**src/rtl/serial_regfile_seq_pkg.sv**
```systemverilog
// Shared mode encoding and width helpers for the bit-serial register file.
// Imported by the per-port sequencer and the top level.
package serial_regfile_seq_pkg;

    localparam int MODE_W = 2;

    typedef enum logic [MODE_W-1:0] {
        MODE_WRITE   = 2'd0,
        MODE_ROTATE  = 2'd1,
        MODE_CLEAR   = 2'd2,
        MODE_ROT_ALT = 2'd3
    } mode_t;

    typedef enum logic {
        ST_IDLE = 1'b0,
        ST_SCAN = 1'b1
    } seq_state_t;

    // Step counter width: at least one bit even for single-step scans.
    function automatic int step_width(input int nsteps);
        return (nsteps <= 2) ? 1 : $clog2(nsteps);
    endfunction

endpackage

```
**src/rtl/serial_regfile_seq_scan_seq.sv**
```systemverilog
// Per-port scan sequencer: start/ready handshake, step counter, latched
// register index and mode for one scan port.
module serial_regfile_seq_scan_seq
    import serial_regfile_seq_pkg::*;
#(
    parameter int LOG2_NR = 3,
    parameter int NSTEPS  = 4,
    parameter int SW      = 2
) (
    input  logic               clk,
    input  logic               reset,
    input  logic               start,
    input  logic [LOG2_NR-1:0] start_index,
    input  logic [MODE_W-1:0]  start_mode,
    output logic               start_ready,
    output logic               busy,
    output logic               last,
    output logic [SW-1:0]      step,
    output logic [LOG2_NR-1:0] index,
    output mode_t              mode
);

    localparam logic [SW-1:0] STEP_LAST = SW'(NSTEPS - 1);

    seq_state_t         state, state_nxt;
    logic [SW-1:0]      step_nxt;
    logic [LOG2_NR-1:0] index_nxt;
    mode_t              mode_nxt;
    logic               accept;

    always_ff @(posedge clk or posedge reset) begin
        if (reset) begin
            state <= ST_IDLE;
            step  <= '0;
            index <= '0;
            mode  <= MODE_WRITE;
        end else begin
            state <= state_nxt;
            step  <= step_nxt;
            index <= index_nxt;
            mode  <= mode_nxt;
        end
    end

    always_comb begin
        state_nxt   = state;
        step_nxt    = step;
        index_nxt   = index;
        mode_nxt    = mode;
        busy        = (state == ST_SCAN);
        last        = busy && (step == STEP_LAST);
        start_ready = !busy || last;
        accept      = start && start_ready;

        // Accepting on the last step restarts the count with no idle bubble.
        if (accept) begin
            state_nxt = ST_SCAN;
            step_nxt  = '0;
            index_nxt = start_index;
            mode_nxt  = mode_t'(start_mode);
        end else begin
            case (state)
                ST_SCAN: begin
                    if (last) begin
                        state_nxt = ST_IDLE;
                        step_nxt  = '0;
                    end else begin
                        step_nxt = step + 1'b1;
                    end
                end
                default: state_nxt = ST_IDLE;
            endcase
        end
    end

endmodule

```
**src/rtl/serial_regfile_seq.sv**
```systemverilog
// Bit-serial register file with NPORTS sequenced scan ports; each busy
// register shifts NSHIFT bits per cycle, lowest busy port supplying the input.
module serial_regfile_seq
    import serial_regfile_seq_pkg::*;
#(
    parameter int LOG2_NR   = 3,
    parameter int REG_BITS  = 8,
    parameter int NSHIFT    = 2,
    parameter int NPORTS    = 2,
    parameter int ZERO_REG0 = 0,
    localparam int NSTEPS   = REG_BITS / NSHIFT,
    localparam int SW       = step_width(NSTEPS)
) (
    input  logic                        clk,
    input  logic                        reset,
    input  logic [NPORTS-1:0]           start,
    input  logic [NPORTS*LOG2_NR-1:0]   start_index,
    input  logic [NPORTS*MODE_W-1:0]    start_mode,
    output logic [NPORTS-1:0]           start_ready,
    input  logic [NPORTS*NSHIFT-1:0]    scan_in,
    output logic [NPORTS*NSHIFT-1:0]    scan_out,
    output logic [NPORTS-1:0]           busy,
    output logic [NPORTS-1:0]           last,
    output logic [NPORTS*SW-1:0]        step
);

    localparam int NUM_REGS = 1 << LOG2_NR;

    logic [REG_BITS-1:0]                regs [NUM_REGS];
    logic [NPORTS-1:0][LOG2_NR-1:0]     port_idx;
    mode_t                              port_mode [NPORTS];
    logic [NPORTS-1:0][NSHIFT-1:0]      chunk_out;
    logic [NPORTS-1:0][NSHIFT-1:0]      chunk_in;
    logic [NUM_REGS-1:0]                reg_we;
    logic [NUM_REGS-1:0][NSHIFT-1:0]    reg_in;

    for (genvar k = 0; k < NPORTS; k++) begin : g_port
        logic [SW-1:0] step_k;

        serial_regfile_seq_scan_seq #(
            .LOG2_NR (LOG2_NR),
            .NSTEPS  (NSTEPS),
            .SW      (SW)
        ) u_seq (
            .clk         (clk),
            .reset       (reset),
            .start       (start[k]),
            .start_index (start_index[k*LOG2_NR +: LOG2_NR]),
            .start_mode  (start_mode[k*MODE_W +: MODE_W]),
            .start_ready (start_ready[k]),
            .busy        (busy[k]),
            .last        (last[k]),
            .step        (step_k),
            .index       (port_idx[k]),
            .mode        (port_mode[k])
        );

        assign step[k*SW +: SW] = step_k;

        // r0 is hard-wired to zero when ZERO_REG0 is set.
        assign chunk_out[k] = ((ZERO_REG0 != 0) && (port_idx[k] == '0)) ? '0
                            : regs[port_idx[k]][NSHIFT-1:0];

        assign chunk_in[k] = (port_mode[k] == MODE_WRITE) ? scan_in[k*NSHIFT +: NSHIFT]
                           : (port_mode[k] == MODE_CLEAR) ? '0
                           : chunk_out[k];

        assign scan_out[k*NSHIFT +: NSHIFT] = chunk_out[k];
    end

    // Walk ports high-to-low so the lowest-numbered colliding port wins.
    always_comb begin
        reg_we = '0;
        reg_in = '0;
        for (int r = 0; r < NUM_REGS; r++) begin
            for (int k = NPORTS - 1; k >= 0; k--) begin
                if (busy[k] && (port_idx[k] == LOG2_NR'(r))) begin
                    reg_we[r] = 1'b1;
                    reg_in[r] = chunk_in[k];
                end
            end
        end
        if (ZERO_REG0 != 0) reg_we[0] = 1'b0;
    end

    always_ff @(posedge clk or posedge reset) begin
        if (reset) begin
            for (int r = 0; r < NUM_REGS; r++) regs[r] <= '0;
        end else begin
            for (int r = 0; r < NUM_REGS; r++) begin
                if (reg_we[r])
                    regs[r] <= (regs[r] >> NSHIFT)
                             | (REG_BITS'(reg_in[r]) << (REG_BITS - NSHIFT));
            end
        end
    end

endmodule

```
**config.mk**
```make
export PLATFORM = asap7
export DESIGN_NAME = serial_regfile_seq
export DESIGN_NICKNAME = d
export VERILOG_FILES = /design/src/rtl/serial_regfile_seq_pkg.sv /design/src/rtl/serial_regfile_seq_scan_seq.sv /design/src/rtl/serial_regfile_seq.sv
export SDC_FILE = /design/constraint.sdc
export NUM_CORES = 1
export LEC_CHECK = 0
export BUFFER_PORTS_ARGS = -buffer_cell BUFx3_ASAP7_75t_R
export CAP_MARGIN = 5
export CORE_MARGIN = 1.5
export CORE_UTILIZATION = 55
export CORNER = TC
export DETAILED_ROUTE_END_ITERATION = 10
export PLACE_DENSITY = 0.75
export SLEW_MARGIN = 10
export SYNTH_ARGS = -nofsm -noshare
export SYNTH_HDL_FRONTEND = slang
export SYNTH_SLANG_ARGS = --single-unit
export TNS_END_PERCENT = 10
```
**constraint.sdc**
```tcl
# times in ps, capacitances in fF
create_clock -name clk -period 343 [get_ports clk]
set_input_delay 68.6 -clock clk [delete_from_list [all_inputs] [get_ports clk]]
set_output_delay 68.6 -clock clk [all_outputs]
set_load 1 [all_outputs]
```
==> impl_results.md, run 1 <==
* Finish-stage setup viols at 4
* DP Cell Count at 593
* Total stage count of the critical path at 7
* Dpl hpwl at 891 µm
* Worst r2r src: g_port[0].u_seq.index[1]$_DFFE_PP0P_
* CTS sink cnt at 80
* DR vias at 4285
* Worst-margin pin slew at 181 ps
* Overall power at 0.00171 W
* Clock skew at 3.85 ps
* Clock Tree Root: BUFx4
* Cell family with most CP delay: compound AO/OA/AOI/OAI gates
* Slew headroom at 0.435
* Power Density at 23700 nW/µm²
* Period utilization at 1.04
* Grt total ovfl at 0
* Pins Over Slew Limit at 0
* FF-to-FF setup slack at 49 ps
* FMAX at 2.81 GHz
* Peak supply drop at 0.00952 V
* Synth-to-layout area growth at 16.0%
* Starting Density at 0.558
* FF+latch count, synth at 80
* Aggregate routed wire length at 1.21 mm
* Synth area leader: DFFASRHQNx1
* Ranking of synthesized cells by area: DFFASRHQNx1 (49%), AOI21x1 (9.3%), AND3x1 (6.7%)
* First-pass GRT wire length at 1.99 mm
* Cell with the most instances after synthesis: DFFASRHQNx1
* Syn avg cell area at 0.150 µm²
* CP Data Required Time at 274 ps
* Post-Syn Area at 62.5 µm²
* Fraction of layout cells with a size suffix above 1 at 0.259
* Starting DRC count in detailed routing at 182
* Slowest library cell on the worst path: DFFASRHQNx1
* Worst Path Max Fanout at 7
* Final hold violation count at 0
* RR Endpoint: regs[31]$_DFFE_PP0P_
* Crit start category: register
* Setup ws final at -13.0 ps
* Drt wl/cell at 1.97 µm
* Die area at 187 µm²
* Worst-path clk slew at 24 ps
* Num CTS Buffers at 9
* Tightest Hold Check Type: in -> reg
* Synth Flop Type: DFFASRHQNx1
* Largest net degree at the start of global routing at 81
* Synth Warn # at 1
* Reg2reg path depth at 8
* Pre-CTS worst setup slack at 26.8 ps
* Number of max-cap violations at 0
* IO Port Bufs at 31
* Vias per cell at 6.97
* Worst setup path endpoint: scan_out[0]
* Post-route ant nets at 0
* Status: finished with violations
* Fill cells at 622
* Crit path time final at 356 ps
* Vias in the first global route at 3920
* Placeable Area at 112 µm²
* Register area share after synthesis at 0.485
* Die height at 13.7 µm
* Post-synth cell types at 34
* Fraction of registers with async set/reset at 1.00
* Row Count at 39
* CTS H-tree depth at 3
* NumNets Final at 550
* Placer Congestion at 0.567
* Static Leak at 47.6 nW
* Clock latency on the worst-skew pair at 63 ps
* Top cell type's share of synthesized area at 0.485
* Crit path DAT at 287 ps
* Finished Layout Cells at 615
* Antenna diodes at 0
* Synth cell count leaders: DFFASRHQNx1 (80), AOI21x1 (50), AND3x1 (48), NAND2x1 (32), AO21x1 (31)
* Setup CP Type: reg -> out
* DR DRC count at 0
* Initial DRT Pass Iterations at 4
* Die W at 13.7 µm
* I/O Pins at 32
* Unrepaired setup endpoints after global routing: yes
* Delay of the slowest cell on the worst path at 69 ps
* Cells along the critical path: BUFx6f, OA21x2, AO221x1, AO21x1, NAND2x1, INVx1, BUFx3
* Crit path launch: g_port[0].u_seq.index[1]$_DFFE_PP0P_
* CTS tree: built
* Critical Path Sink Type: output port
* Tot GR Track Use at 0.0832
* Max clock buf depth at 2
* Gate Count Post-Synth at 418
* Crit path buf inv count at 3
* Violated checks: negative setup slack
report_power, final:
part	internal, W	leakage [nW]	switching [W]	total [W]
registers	0.000492	15.0	0.000133	0.000625
logic	0.000441	30.6	0.000478	0.000919
clock network	0.0000799	1.98	0.0000908	0.000171
total	0.00101	47.6	0.000701	0.00171
worst min path at each step:
stage / from / to / cells past startpoint
final: start_mode[1] / g_port[0].u_seq.mode[1]$_DFFE_PP0P_ / 2
after global routing: start_index[0] / g_port[0].u_seq.index[0]$_DFFE_PP0P_ / 2
after CTS: start_index[0] / g_port[0].u_seq.index[0]$_DFFE_PP0P_ / 2
after detailed placement: regs[5]$_DFFE_PP0P_ / regs[3]$_DFFE_PP0P_ / 1
after global placement: regs[61]$_DFFE_PP0P_ / regs[59]$_DFFE_PP0P_ / 1
after floorplan: regs[12]$_DFFE_PP0P_ / regs[10]$_DFFE_PP0P_ / 1
per-layer routing:
layer / share of wire / track usage / routed length [µm]
M2: 0.39 / 0.208 / 471
M3: 0.49 / 0.161 / 598
M4: 0.10 / 0.0188 / 124
M5: 0.013 / 0.0211 / 16
M6: 0 / 0 / 0
M7: 0 / 0 / 0
metrics by stage:
| step | cell area, µm² | hold WS [ps] | utilization | TNS (ps) |
|---|---|---|---|---|
| detailed placement | 70.0 | 56.5 | 0.624 | 0 |
| global placement | 70.0 | 55.7 | 0.624 | 0 |
| global route | 72.5 | 21.0 | 0.647 | -75.3 |
| floorplan | 66.0 | 55.2 | - | 0 |
| CTS | 72.5 | 23.1 | 0.647 | -35.1 |
| finish | 72.5 | 24.2 | 0.647 | -37.2 |
registers in the layout (all words and copies together), names as in the netlist:
name and flops:
g_port.u_seq.mode 4, regs 64, g_port.u_seq.index 6, g_port.u_seq.busy 2, g_port.u_seq.step 4
worst register-to-register path, stage by stage (launching register included):
cell and delay [ps]:
DFFASRHQNx1 67, BUFx6f 26, BUFx6f 19, AND2x4 17
AO211x2 20, AND4x1 33, AOI21x1 16, AOI22x1 59
OAI22x1 27
placed cells by master (no fill, tap or decap), types with 3 or more instances in the layout:
| cell | count |
|---|---|
| DFFASRHQNx1 | 80 |
| TIEHIx1 | 80 |
| AOI21x1 | 50 |
| AND3x1 | 48 |
| BUFx3 | 46 |
| NAND2x1 | 32 |
| AO21x1 | 31 |
| AND2x2 | 24 |
| INVx1 | 23 |
| OA21x2 | 22 |
| OR3x1 | 16 |
| BUFx4 | 9 |
| OR4x1 | 8 |
| NOR2x1 | 7 |
| OA211x2 | 5 |
| INVx2 | 5 |
| OAI22x1 | 5 |
| BUFx6f | 5 |
| AO22x2 | 4 |
| AO22x1 | 4 |
| OR2x2 | 4 |
| AO221x1 | 3 |
| AO32x1 | 3 |
| AND4x1 | 3 |
| BUFx2 | 3 |
layout make-up:
type                            count  area [µm²]  share of cell area
Tie cell                           80        3.50              0.0483
Multi-Input combinational cell    281        28.6               0.394
Clock inverter                      2       0.146             0.00201
Sequential cell                    80        30.3               0.418
Clock buffer                       14        1.52              0.0209
Tap cell                           78        2.27              0.0314
Timing Repair Buffer               51        4.75              0.0656
Inverter                           29        1.39              0.0191
cell families after synthesis:
family / count (synthesis) / synth area share
and+or+nand+nor: 148 / 0.216
other: 1 / 0.000700
DFF: 80 / 0.485
xor gates and xnor gates: 2 / 0.00513
buffers and inverters: 56 / 0.0588
AOI/OAI and AO/OA: 131 / 0.234
what timing repair did:
| action | CTS | global route |
|---|---|---|
| hold buffers | 0 | 0 |
| setup buffers | 5 | 0 |
| gates resized for setup | 10 | 0 |
| gates cloned | 1 | 0 |
| pin swaps | 2 | 0 |
| setup endpoints to repair | 4 | 4 |
(Power assumes the default switching activity.)
==> run 2, diff against run 1 <==
--- a/config.mk
+++ b/config.mk
@@ -8,10 +8,10 @@
 export BUFFER_PORTS_ARGS = -buffer_cell BUFx3_ASAP7_75t_R
 export CAP_MARGIN = 5
 export CORE_MARGIN = 1.5
-export CORE_UTILIZATION = 55
+export CORE_UTILIZATION = 30
 export CORNER = TC
 export DETAILED_ROUTE_END_ITERATION = 10
-export PLACE_DENSITY = 0.75
+export RECOVER_POWER = 50
 export SLEW_MARGIN = 10
 export SYNTH_ARGS = -nofsm -noshare
 export SYNTH_HDL_FRONTEND = slang
==> impl_results.md, run 2 (same netlist as run 1, synthesis figures left out) <==
* Largest regs: regs (64), g_port.u_seq.index (6)
* IO Port Bufs at 31
* Dpl hpwl at 972 µm
* Net Sw Power at 0.000714 W
* Reg2reg path depth at 6
* Routed M3 length at 600 µm
* Clock skew at 5.06 ps
* Cell family with most CP delay: compound AO/OA/AOI/OAI gates
* Crit path DAT at 290 ps
* Max clock buf depth at 2
* Num CTS Buffers at 9
* Reg power frac at 0.357
* Crit path buf inv count at 3
* Hold_buf cts at 0
* Aggregate routed wire length at 1.32 mm
* Fraction of layout cells with a size suffix above 1 at 0.260
* Cells along the critical path: BUFx6f, OA21x2, AO221x1, AO21x1, NAND2x1, INVx1, BUFx3
* Period utilization at 1.05
* DR DRC count at 0
* CP Data Required Time at 274 ps
* Static Leak at 47.7 nW
* Placeable Area at 206 µm²
* Slew headroom at 0.134
* Commonest cells after routing, fill and taps aside: DFFASRHQNx1 (80), TIEHIx1 (80), AOI21x1 (50), AND3x1 (48), BUFx3 (45)
* Post-route ant nets at 0
* Largest net degree at the start of global routing at 56
* Pre-CTS worst setup slack at 37.3 ps
* DRT M2 WL at 584 µm
* Initial DRT Pass Iterations at 3
* Status: finished with violations
* Drt wl/cell at 2.04 µm
* Tightest Hold Check Type: in -> reg
* Synth-to-layout area growth at 17.7%
* Setup ws final at -15.6 ps
* First-pass GRT wire length at 2.07 mm
* Die height at 17.4 µm
* CTS H-tree depth at 3
* Peak supply drop at 0.00550 V
* Worst hold path stage count at 2
* Violated checks: negative setup slack
* CTS sink cnt at 80
* Setup CP Type: reg -> out
* Comb pwr share at 0.537
* I/O Pins at 32
* CTS tree: built
* Overall power at 0.00174 W
* DR vias at 4347
* Final hold violation count at 0
* Unrepaired setup endpoints after global routing: yes
* Finish-stage setup viols at 4
* Antenna diodes at 0
* FMAX at 2.79 GHz
* Delay of the slowest cell on the worst path at 69 ps
* Clock latency on the worst-skew pair at 66 ps
* Tot GR Track Use at 0.0534
* Starting Density at 0.303
* Sw frac at 0.410
* Starting DRC count in detailed routing at 107
* Placer Congestion at 0.567
* Worst-margin pin slew at 277 ps
* Total stage count of the critical path at 7
* Slowest library cell on the worst path: DFFASRHQNx1
* M4 Routed Length at 117 µm
* Worst-path clk slew at 27 ps
* Row Count at 53
* NumNets Final at 552
* Pins Over Slew Limit at 0
* Vias in the first global route at 3861
* Clk network pwr share at 0.107
* Critical Path Sink Type: output port
* Largest register by flop count: regs
* Max FFs per register at 64
* Setup_tns at -39.7 ps
* Worst Path Max Fanout at 8
* Die W at 17.4 µm
* Crit start category: register
* Die area at 304 µm²
* Power Density at 23700 nW/µm²
* Clock Tree Root: BUFx4
* Fill cells at 972
* Number of max-cap violations at 0
* Vias per cell at 6.74
* Internal Pwr Total at 0.00103 W
* Crit path time final at 359 ps
* Grt total ovfl at 0
run 2: repair_timing:
item	in CTS	in global routing
gates cloned	1	0
endpoints found under the hold margin	0	0
resized for setup	13	0
setup endpoints to repair	4	4
setup buffers	9	0
pin swaps	3	3
run 2: stage by stage:
| stage | instances | hold slack (ps) | instance area, µm² | util |
|---|---|---|---|---|
| after CTS | 645 | 19.4 | 73.7 | 0.357 |
| final | 645 | 20.4 | 73.6 | 0.357 |
| after detailed placement | 619 | 57.1 | 70.7 | 0.342 |
| after global routing | 645 | 16.0 | 73.6 | 0.357 |
| after floorplan | 497 | 55.2 | 66.0 | - |
| after global placement | 619 | 56.2 | 70.7 | 0.342 |
run 2: worst register-to-register path, delay by kind of cell (launching register included):
| kind | cells | stage delay (ps) |
|---|---|---|
| compound gates | 1 | 23 |
| buf+inv | 1 | 23 |
| flops | 1 | 99 |
| simple gates | 4 | 142 |
run 2: per-layer routing:
metal	vias up	part of all wire	track usage
M3	225	0.46	0.0934
M7	-	0	0
M1	1609	-	-
M2	2501	0.44	0.138
M6	0	0	0
M5	0	0.011	0.0112
M4	12	0.089	0.0201
run 2: layout make-up:
class	count	area (µm²)	area share
clock buffers	13	1.57	0.0214
clock inverters	3	0.262	0.00357
inverters	29	1.40	0.0190
multi-input cells	281	28.6	0.389
flip-flops and latches	80	30.3	0.412
well taps	106	3.09	0.0420
tie cells	80	3.50	0.0476
repair buffers	53	4.81	0.0654
run 2: power groups by stage:
stage / Combinational, W / Sequential (W) / Clock (W)
after detailed placement: 0.000885 / 0.000634 / 0
after global routing: 0.000981 / 0.000631 / 0.000198
after global placement: 0.000876 / 0.000634 / 0
after CTS: 0.000935 / 0.000621 / 0.000189
after floorplan: 0.000794 / 0.000595 / 0
final: 0.000935 / 0.000621 / 0.000186
run 2: final timing paths:
check,slack (ps),start,to
worst max register to register,41,g_port[1].u_seq.busy$_DFF_PP0_,regs[40]$_DFFE_PP0P_
worst min register to register,51,regs[13]$_DFFE_PP0P_,regs[11]$_DFFE_PP0P_
worst min-delay path,20,start_mode[0],g_port[0].u_seq.mode[0]$_DFFE_PP0P_
max in group asynchronous,80,reset,g_port[1].u_seq.index[2]$_DFFE_PP0P_
worst max-delay path,-16,g_port[0].u_seq.index[1]$_DFFE_PP0P_,scan_out[0]
min in group asynchronous,57,reset,regs[11]$_DFFE_PP0P_
==> run 3, diff against run 2 <==
--- a/config.mk
+++ b/config.mk
@@ -5,12 +5,12 @@
 export SDC_FILE = /design/constraint.sdc
 export NUM_CORES = 1
 export LEC_CHECK = 0
-export BUFFER_PORTS_ARGS = -buffer_cell BUFx3_ASAP7_75t_R
 export CAP_MARGIN = 5
 export CORE_MARGIN = 1.5
 export CORE_UTILIZATION = 30
 export CORNER = TC
 export DETAILED_ROUTE_END_ITERATION = 10
+export DONT_BUFFER_PORTS = 1
 export RECOVER_POWER = 50
 export SLEW_MARGIN = 10
 export SYNTH_ARGS = -nofsm -noshare
==> impl_results.md, run 3 (same netlist as run 1, synthesis figures left out) <==
* Status: finished with violations
* Violated checks: max-slew violations, negative setup slack
* Aggregate routed wire length at 1.30 mm
* Setup ws final at -9.18 ps
* Worst Path Max Fanout at 4
* CTS tree: built
* IO Port Bufs at 0
* Initial DRT Pass Iterations at 4
* Finish-stage setup viols at 2
* Row Count at 53
* Area of the multi-input gates at 28.6 µm²
* Slowest library cell on the worst path: DFFASRHQNx1
* Fraction of layout cells with a size suffix above 1 at 0.224
* Worst-path clk slew at 25 ps
* CTS sink cnt at 80
* Number of max-cap violations at 0
* First-pass GRT wire length at 2.03 mm
* Die W at 17.4 µm
* Starting Density at 0.303
* NumNets Final at 527
* Critical Path Sink Type: output port
* Static Leak at 44.9 nW
* Largest regs: regs (64), g_port.u_seq.index (6)
* Peak supply drop at 0.00540 V
* Dpl hpwl at 928 µm
* Power Density at 23800 nW/µm²
* DR DRC count at 0
* Clock skew at 4.28 ps
* Fill cells at 963
* DP Cell Count at 591
* Reg area at 30.3 µm²
* Crit start category: register
* Crit path DAT at 284 ps
* Grt total ovfl at 0
* Largest register by flop count: regs
* Tot GR Track Use at 0.0527
* Max clock buf depth at 2
* Placeable Area at 206 µm²
* Antenna diodes at 0
* Starting DRC count in detailed routing at 83
* Pins Over Slew Limit at 81
* FMAX at 2.84 GHz
* Largest net degree at the start of global routing at 81
* Post-route ant nets at 0
* Vias in the first global route at 3634
* Unrepaired setup endpoints after global routing: yes
* Die area at 304 µm²
* Cells along the critical path: BUFx2, AND2x4, AO211x2, AND4x1, AOI21x1, BUFx3
* Clock Tree Root: BUFx4
* Worst-margin pin slew at 383 ps
* Period utilization at 1.03
* Delay of the slowest cell on the worst path at 72 ps
* Vias per cell at 6.85
* DR vias at 4246
* Finished Layout Cells at 620
* CP Data Required Time at 274 ps
* Slew headroom at -0.197
* Tightest Hold Check Type: in -> reg
* Clock latency on the worst-skew pair at 66 ps
* Die height at 17.4 µm
* Max FFs per register at 64
* Num CTS Buffers at 9
* CTS H-tree depth at 3
* Placer Congestion at 0.562
* Drt wl/cell at 2.10 µm
* Fin util at 0.346
* Setup CP Type: reg -> out
* Crit path time final at 352 ps
* Synth-to-layout area growth at 14.0%
* Commonest cells after routing, fill and taps aside: DFFASRHQNx1 (80), TIEHIx1 (80), AOI21x1 (50), AND3x1 (48), NAND2x1 (32)
* I/O Pins at 32
* Final hold violation count at 0
run 3: worst max-delay path, delay by kind of cell, from the launching register on:
kind	cells	cell delay, ps
compound gates	2	36
buf+inv	2	53
flops	1	72
simple gates	2	55
run 3: repair_timing:
| item | CTS | global route |
|---|---|---|
| cloned | 0 | 2 |
| hold buffers | 0 | 6 |
| endpoints found under the setup margin | 4 | 4 |
| resized for setup | 6 | 7 |
| pin swaps | 0 | 2 |
| setup buffers | 2 | 3 |
| hold endpoints to repair | 0 | 6 |
run 3: report_power, final:
group | internal, W | switching [W]
Combinational | 0.000410 | 0.000475
Clock | 0.0000906 | 0.0000970
Sequential | 0.000493 | 0.000130
Total | 0.000993 | 0.000702
run 3: final cells by class:
| type | count | area share |
|---|---|---|
| sequential | 80 | 0.425 |
| multi-input combinational | 281 | 0.402 |
| tie | 80 | 0.0491 |
| tap | 106 | 0.0434 |
| timing repair buffer | 28 | 0.0348 |
| clock buffer | 13 | 0.0225 |
| inverter | 29 | 0.0196 |
| clock inverter | 3 | 0.00348 |
run 3: metal layers:
layer / track usage / routed length, µm
M3: 0.0851 / 571
M5: 0.0140 / 18
M4: 0.0231 / 127
M2: 0.140 / 582
M6: 0 / 0
M7: 0 / 0
run 3: final timing paths:
path / slack [ps] / endpoint / depth (start not counted) / startpoint
max in group asynchronous: 186 / g_port[1].u_seq.step[1]$_DFFE_PP0P_ / 2 / reset
worst max-delay path: -9 / scan_out[1] / 6 / g_port[0].u_seq.index[1]$_DFFE_PP0P_
worst min register to register: 52 / regs[59]$_DFFE_PP0P_ / 1 / regs[61]$_DFFE_PP0P_
worst max register to register: 33 / regs[31]$_DFFE_PP0P_ / 8 / g_port[0].u_seq.index[1]$_DFFE_PP0P_
min in group asynchronous: 76 / regs[44]$_DFFE_PP0P_ / 2 / reset
worst min-delay path: 6 / g_port[1].u_seq.busy$_DFF_PP0_ / 2 / start[1]
run 3: stage by stage:
| step | power [W] | hold WS, ps | TNS (ps) | instance area, µm² | worst slack [ps] |
|---|---|---|---|---|---|
| after floorplan | 0.00139 | 55.2 | 0 | 66.0 | 45.2 |
| after global placement | 0.00147 | 55.8 | 0 | 68.1 | 35.5 |
| after detailed placement | 0.00148 | 56.7 | 0 | 68.1 | 29.7 |
| after CTS | 0.00168 | 2.94 | -15.3 | 70.4 | -8.41 |
| after global routing | 0.00177 | 0.502 | -48.0 | 71.3 | -21.9 |
| final | 0.00170 | 6.45 | -14.7 | 71.3 | -9.18 |
